[config.mk]
export PLATFORM = asap7
export DESIGN_NAME = instr_fetch_unit_flat
export DESIGN_NICKNAME = d
export VERILOG_FILES = /design/src/rtl/instr_fetch_unit_pkg.sv /design/src/rtl/instr_fetch_unit_if.sv /design/src/rtl/instr_fetch_unit_fifo.sv /design/src/rtl/instr_fetch_unit.sv /design/src/flat_wrapper.sv
export SDC_FILE = /design/constraint.sdc
export NUM_CORES = 1
export LEC_CHECK = 0
export BUFFER_PORTS_ARGS = -buffer_cell BUFx2_ASAP7_75t_R
export CAP_MARGIN = 20
export CORE_ASPECT_RATIO = 1.1
export CORE_MARGIN = 1
export CORE_UTILIZATION = 43
export CORNER = BC
export DETAILED_ROUTE_END_ITERATION = 7
export HOLD_SLACK_MARGIN = 15.0
export PLACE_DENSITY_LB_ADDON = 0.12
export SLEW_MARGIN = 20
export SYNTH_ARGS = -nofsm -noshare
export SYNTH_HDL_FRONTEND = slang
export SYNTH_HIERARCHICAL = 1
export SYNTH_MINIMUM_KEEP_SIZE = 0
export SYNTH_SLANG_ARGS = --single-unit
[constraint.sdc]
# times in ps, capacitances in fF
create_clock -name clock -period 419 [get_ports clock]
set_input_delay 62.85 -clock clock [delete_from_list [all_inputs] [get_ports clock]]
set_output_delay 62.85 -clock clock [all_outputs]
set_load 0.5 [all_outputs]
[src/rtl/instr_fetch_unit_pkg.sv]
// Shared types for the instruction fetch unit: FSM states, fetch step size and
// the prefetch FIFO entry layout.
package fetch_pkg;

    localparam int unsigned INSTR_BYTES = 4;

    typedef enum logic [1:0] {
        IDLE  = 2'd0,
        FETCH = 2'd1,
        FAULT = 2'd2
    } fetch_state_e;

    typedef struct packed {
        logic [31:0] pc;
        logic [31:0] instr;
    } fetch_entry_t;

endpackage

[src/rtl/instr_fetch_unit_if.sv]
// Fetch-side bundle: instruction-memory read port, decode valid/ready handshake
// and execute redirect. master = fetch unit, slave = memory/decode/execute side.
interface instr_fetch_unit_if;

    logic        fetchEn;
    logic [31:0] instrMemAddr;
    logic [31:0] instruction;
    logic        instrValid;
    logic        instrReady;
    logic [31:0] instrOut;
    logic [31:0] instrPc;
    logic        redirectValid;
    logic [31:0] redirectPc;
    logic        fetchFault;

    modport master (
        input  fetchEn, instruction, instrReady, redirectValid, redirectPc,
        output instrMemAddr, instrValid, instrOut, instrPc, fetchFault
    );

    modport slave (
        output fetchEn, instruction, instrReady, redirectValid, redirectPc,
        input  instrMemAddr, instrValid, instrOut, instrPc, fetchFault
    );

endinterface

[src/rtl/instr_fetch_unit_fifo.sv]
// Prefetch FIFO of {pc, instr} entries; head is a registered storage slot.
// Latency: push visible at head one cycle later. Push while full only with a same-cycle pop.
// Flush clears both pointers and overrides any push/pop in that cycle.
module fetch_fifo
    import fetch_pkg::*;
#(
    parameter int unsigned DEPTH = 2
) (
    input  logic         clock,
    input  logic         reset,
    input  logic         push_i,
    input  logic         pop_i,
    input  logic         flush_i,
    input  fetch_entry_t wr_entry_i,
    output logic         full_o,
    output logic         empty_o,
    output fetch_entry_t head_o
);

    localparam int unsigned AW = $clog2(DEPTH);

    logic [AW:0]  wr_ptr_q, wr_ptr_d;
    logic [AW:0]  rd_ptr_q, rd_ptr_d;
    fetch_entry_t mem_q [DEPTH];

    // Extra pointer bit distinguishes full from empty when the indices match.
    assign empty_o = (wr_ptr_q == rd_ptr_q);
    assign full_o  = (wr_ptr_q[AW] != rd_ptr_q[AW]) &&
                     (wr_ptr_q[AW-1:0] == rd_ptr_q[AW-1:0]);
    assign head_o  = mem_q[rd_ptr_q[AW-1:0]];

    always_comb begin
        wr_ptr_d = wr_ptr_q;
        rd_ptr_d = rd_ptr_q;
        if (flush_i) begin
            wr_ptr_d = '0;
            rd_ptr_d = '0;
        end else begin
            if (push_i) wr_ptr_d = wr_ptr_q + {{AW{1'b0}}, 1'b1};
            if (pop_i)  rd_ptr_d = rd_ptr_q + {{AW{1'b0}}, 1'b1};
        end
    end

    always_ff @(posedge clock or negedge reset) begin
        if (!reset) begin
            wr_ptr_q <= '0;
            rd_ptr_q <= '0;
            for (int i = 0; i < int'(DEPTH); i++) mem_q[i] <= '0;
        end else begin
            wr_ptr_q <= wr_ptr_d;
            rd_ptr_q <= rd_ptr_d;
            if (push_i && !flush_i) mem_q[wr_ptr_q[AW-1:0]] <= wr_entry_i;
        end
    end

endmodule

[src/rtl/instr_fetch_unit.sv]
// Instruction fetch unit: PC register, fetch FSM, redirect handling; optional misaligned-redirect trap under FETCH_MISALIGN_TRAP_EN.
// Latency: captured word is valid to decode one cycle after capture; 1 instr/cycle sustained.
// Backpressure: full prefetch FIFO without a pop stalls fetchPc and re-reads the same address.
module instr_fetch_unit
    import fetch_pkg::*;
#(
    parameter logic [31:0] RESET_PC   = 32'h0000_0000,
    parameter int unsigned FIFO_DEPTH = 2
) (
    input  logic                clock,
    input  logic                reset,
    instr_fetch_unit_if.master  bus
);

    fetch_state_e state_q, state_d;
    logic [31:0]  fetch_pc_q, fetch_pc_d;
    logic [31:0]  redirect_target;
    logic         misalign;
    logic         redirect_act;
    logic         pop, push;
    logic         fifo_full, fifo_empty;
    fetch_entry_t push_entry, head_entry;

`ifdef FETCH_MISALIGN_TRAP_EN
    assign misalign        = (bus.redirectPc[1:0] != 2'b00);
    assign redirect_target = bus.redirectPc;
    assign bus.fetchFault  = (state_q == FAULT);
`else
    logic unused_redirect_lsbs;
    assign unused_redirect_lsbs = ^bus.redirectPc[1:0];
    assign misalign        = 1'b0;
    assign redirect_target = {bus.redirectPc[31:2], 2'b00};
    assign bus.fetchFault  = 1'b0;
`endif

    // Redirect outranks pop and push; FAULT ignores redirects entirely.
    assign redirect_act = bus.redirectValid && (state_q != FAULT);
    assign pop          = !fifo_empty && bus.instrReady && !redirect_act;
    assign push         = (state_q == FETCH) && bus.fetchEn && !redirect_act &&
                          (!fifo_full || pop);

    assign push_entry = '{pc: fetch_pc_q, instr: bus.instruction};

    always_comb begin
        state_d    = state_q;
        fetch_pc_d = fetch_pc_q;
        if (redirect_act) begin
            if (misalign) state_d = FAULT;
            else          fetch_pc_d = redirect_target;
        end else begin
            case (state_q)
                IDLE:    if (bus.fetchEn)  state_d = FETCH;
                FETCH:   if (!bus.fetchEn) state_d = IDLE;
                FAULT:   state_d = FAULT;
                default: state_d = IDLE;
            endcase
            if (push) fetch_pc_d = fetch_pc_q + 32'(INSTR_BYTES);
        end
    end

    always_ff @(posedge clock or negedge reset) begin
        if (!reset) begin
            state_q    <= IDLE;
            fetch_pc_q <= RESET_PC;
        end else begin
            state_q    <= state_d;
            fetch_pc_q <= fetch_pc_d;
        end
    end

    fetch_fifo #(
        .DEPTH (FIFO_DEPTH)
    ) u_fifo (
        .clock      (clock),
        .reset      (reset),
        .push_i     (push),
        .pop_i      (pop),
        .flush_i    (redirect_act),
        .wr_entry_i (push_entry),
        .full_o     (fifo_full),
        .empty_o    (fifo_empty),
        .head_o     (head_entry)
    );

    assign bus.instrMemAddr = fetch_pc_q;
    assign bus.instrValid   = !fifo_empty;
    assign bus.instrOut     = head_entry.instr;
    assign bus.instrPc      = head_entry.pc;

endmodule

[src/flat_wrapper.sv]
// flat-port wrapper written by rule: the top's interface ports become plain ports
module instr_fetch_unit_flat import fetch_pkg::*;
#(
    parameter logic [31:0] RESET_PC   = 32'h0000_0000,
    parameter int unsigned FIFO_DEPTH = 2
)
  (clock, reset, bus_fetchEn, bus_instruction, bus_instrReady, bus_redirectValid, bus_redirectPc, bus_instrMemAddr, bus_instrValid, bus_instrOut, bus_instrPc, bus_fetchFault);
  instr_fetch_unit_if bus_i ();
  input  logic clock;
  input  logic reset;
  input wire logic [$bits(bus_i.fetchEn)-1:0] bus_fetchEn;
  input wire logic [$bits(bus_i.instruction)-1:0] bus_instruction;
  input wire logic [$bits(bus_i.instrReady)-1:0] bus_instrReady;
  input wire logic [$bits(bus_i.redirectValid)-1:0] bus_redirectValid;
  input wire logic [$bits(bus_i.redirectPc)-1:0] bus_redirectPc;
  output wire logic [$bits(bus_i.instrMemAddr)-1:0] bus_instrMemAddr;
  output wire logic [$bits(bus_i.instrValid)-1:0] bus_instrValid;
  output wire logic [$bits(bus_i.instrOut)-1:0] bus_instrOut;
  output wire logic [$bits(bus_i.instrPc)-1:0] bus_instrPc;
  output wire logic [$bits(bus_i.fetchFault)-1:0] bus_fetchFault;
  assign bus_i.fetchEn = bus_fetchEn;
  assign bus_i.instruction = bus_instruction;
  assign bus_i.instrReady = bus_instrReady;
  assign bus_i.redirectValid = bus_redirectValid;
  assign bus_i.redirectPc = bus_redirectPc;
  assign bus_instrMemAddr = bus_i.instrMemAddr;
  assign bus_instrValid = bus_i.instrValid;
  assign bus_instrOut = bus_i.instrOut;
  assign bus_instrPc = bus_i.instrPc;
  assign bus_fetchFault = bus_i.fetchFault;
  instr_fetch_unit #(.RESET_PC(RESET_PC), .FIFO_DEPTH(FIFO_DEPTH)) u_core (.clock(clock), .reset(reset), .bus(bus_i));
endmodule
==> qor.yml <==
reg2reg_slack_ps: 83
cts_resized: 0
h-tree-depth: 4
slew_viol_final: 0
hold_class: "input port to flop"
cts.sinks: 164
synth_comb_area_leader: "simple AND/OR/NAND/NOR gates"
place_congestion: 0.543
endpoint_kind: "primary output"
multi_input_area_sq_um: 55.2
synthCells: 978
drive_above_1_share_pct: 31.4
grt_max_degree: 133
synth.distinct_cells: 36
drc: 0
status: "completed"
min_period_over_period_pct: 83.5
arrival_ps: 287
hold_viol: 0
rsz0062_at_grt: "false"
die_w_um: 18.8
p_sw_share_pct: 30.3
synthXorXnorAreaFrac_pct: 0.966
gr-usage-all-layers_pct: 10.2
p_int_mw: 1.31
drt-initial-drc-count: 293
power_mw: 1.88
syn_to_final_growth_pct: 18.0
finalCriticalPeriod_ps: 350
port_buffers: 161
synthSimpleGateAreaFrac_pct: 20.6
ant_nets: 0
wire_per_inst_um: 2.29
core-area_sq_um: 302
routed_wl_um: 3240
postSynthAreaPerCell_sq_um: 0.136
synth.top_cell.area_share_pct: 46.8
yosysWarnings: 34
setup_viol: 0
clk_latency_ps: 63
cts-root-buf: "BUFx4"
start_kind: "flop"
grt_overflow: 0
crit_fanout: 70
relSlewSlack_pct: 52.9
clkTransAtPathRegs_ps: 13
clockBufferDepth: 2
p_comb_share_pct: 31.1
peakVddDrop_mv: 4.45
power_density_nw_per_um2: 12000
synth_compound_area_share_pct: 20.0
tns_ps: 0
drt_pass1_iterations: 6
num_antenna_cells: 0
p_leak_nw: 72.9
switchingPower_mw: 0.568
worst_pin_slew_ps: 151
synth_area_leaders: "DFFASRHQNx1 (47%), OA21x2 (10%), OR4x1 (5.9%), INVx1 (5.6%), AO21x1 (5.5%)"
regArea_sq_um: 62.2
layout.nets: 1337
pin_count: 167
n_fill_cell: 1750
grt_pass1_vias: 9453
yosys.area.top_type: "DFFASRHQNx1"
vias: 10300
pwr-share-seq_pct: 39.2
p_clk_share_pct: 29.6
timing.fmax_ghz: 2.86
crit_required_ps: 356
worstSetupPathType: "flop to primary output"
viasPerCell: 7.26
synth-seq-cells: 164
yosys.area_share.adder_pct: 0
post-cts-setup-buffers: 0
grt_pass1_wl_um: 4950
initial_core_util_pct: 44.0
finClkSkew_ps: 4.23
dieArea_sq_um: 383
cts_made_buffers: 17
synth_area_sq_um: 133
place_hpwl_um: 1950
drv_cap: 0
cts_tree: "done"
die_height_um: 20.4
rows: 67
yosysSeqAreaShare_pct: 46.8
ctsHoldBuffers: 10
power groups by stage:
stage,sequential [mW],clock [mW],combinational [mW]
after floorplan,0.735,0,0.429
after global placement,0.746,0,0.579
after detailed placement,0.747,0,0.580
after CTS,0.737,0.560,0.586
after global routing,0.743,0.577,0.616
final,0.736,0.556,0.584
cells in the final DEF, fill, tap and decap left out, types with 11 or more instances in the layout:
master       count
AND2x2          11
AND4x1          65
AO21x1          84
AO21x2          11
BUFx10          16
BUFx2          175
DFFASRHQNx1    164
INVx1          168
NAND2x1         73
OA21x2         131
OR3x1           18
OR4x1           77
TIEHIx1        164
layout make-up:
type                            instances  share of cell area (%)
Tie cell                              171                    4.77
Timing Repair Buffer                  191                    9.60
Tap cell                              134                    2.49
Clock inverter                          6                   0.298
Sequential cell                       164                    39.7
Clock buffer                           24                    3.05
Inverter                              173                    4.88
Multi-Input combinational cell        550                    35.2
final timing paths:
kind | to | start | depth (start not counted)
min | u_core/bus.instrMemAddr[30] | bus_redirectPc[30] | 2
max | bus_instrPc[16] | u_core/u_fifo/rd_ptr_q[0] | 6
max reg2reg | u_core/bus.instrMemAddr[12] | u_core/u_fifo/rd_ptr_q[1] | 8
max in group asynchronous | u_core/u_fifo/mem_q[108] | reset | 2
min in group asynchronous | u_core/u_fifo/mem_q[50] | reset | 1
min reg2reg | u_core/u_fifo/mem_q[22] | u_core/u_fifo/mem_q[22] | 2
flip-flops by register name, summed over array words and instances, names as in the netlist:
name / flops
u_core/u_fifo/mem_q: 128
u_core/bus.instrMemAddr: 30
u_core/state_q: 2
u_core/u_fifo/rd_ptr_q: 2
u_core/u_fifo/wr_ptr_q: 2
routing by layer:
layer	wire (um)	global-route usage, %	share of wire [%]	vias up
M7	0	0	0	-
M6	0	0	0	0
M5	97	2.33	3.0	0
M4	294	2.63	9.1	100
M3	1610	21.2	50	664
M2	1240	23.5	38	5754
M1	-	-	-	3745
cells in the mapped netlist:
library cell and number:
AO21x2 11, AND2x2 11, NOR3x1 5, XNOR2x2 7, OR4x1 77, TIEHIx1 2
AND3x1 6, AO22x1 3, INVx1 170, INVx2 3, AND4x1 65, TIELOx1 1
OA21x2 131, OA222x2 2, DFFASRHQNx1 164, BUFx3 14, BUFx4f 6, OAI21x1 6
AOI21x1 2, XOR2x2 1, NAND3x1 1, OR5x1 8, AOI22x1 1, OR3x1 19
BUFx6f 11, AO221x1 8, OR2x2 8, OA211x2 2, AO32x1 8, NOR2x1 5
AND5x1 2, OAI22x1 3, NAND2x1 73, AO21x1 84, AO222x2 1, BUFx2 57
worst max-delay path: stages (launching register included):
cell	delay (ps)
DFFASRHQNx1	47
BUFx6f	19
BUFx16f	19
BUFx16f	30
NAND2x1	22
OA21x2	19
BUFx2	13
stage by stage:
| step | cells | hold slack [ps] | utilization [%] | setup WS [ps] | cell area [sq um] |
|---|---|---|---|---|---|
| after floorplan | 1146 | 45.9 | - | 117 | 140 |
| after CTS | 1407 | 15.1 | 51.6 | 91.3 | 156 |
| after global placement | 1367 | 48.2 | 49.6 | 93.5 | 150 |
| final | 1413 | 18.1 | 51.9 | 69.2 | 157 |
| after detailed placement | 1367 | 48.6 | 49.6 | 92.3 | 150 |
| after global routing | 1413 | 15.4 | 51.9 | 51.6 | 157 |
cell families (layout without fill, tap and decap cells):
group,count (synthesis),count (layout)
flip-flops,164,164
XOR/XNOR,8,8
buffers and inverters,261,394
AND/OR/NAND/NOR,280,280
AO/OA/AOI/OAI,262,262
other,3,171
No activity file was read; power rests on OpenSTA's default activity.
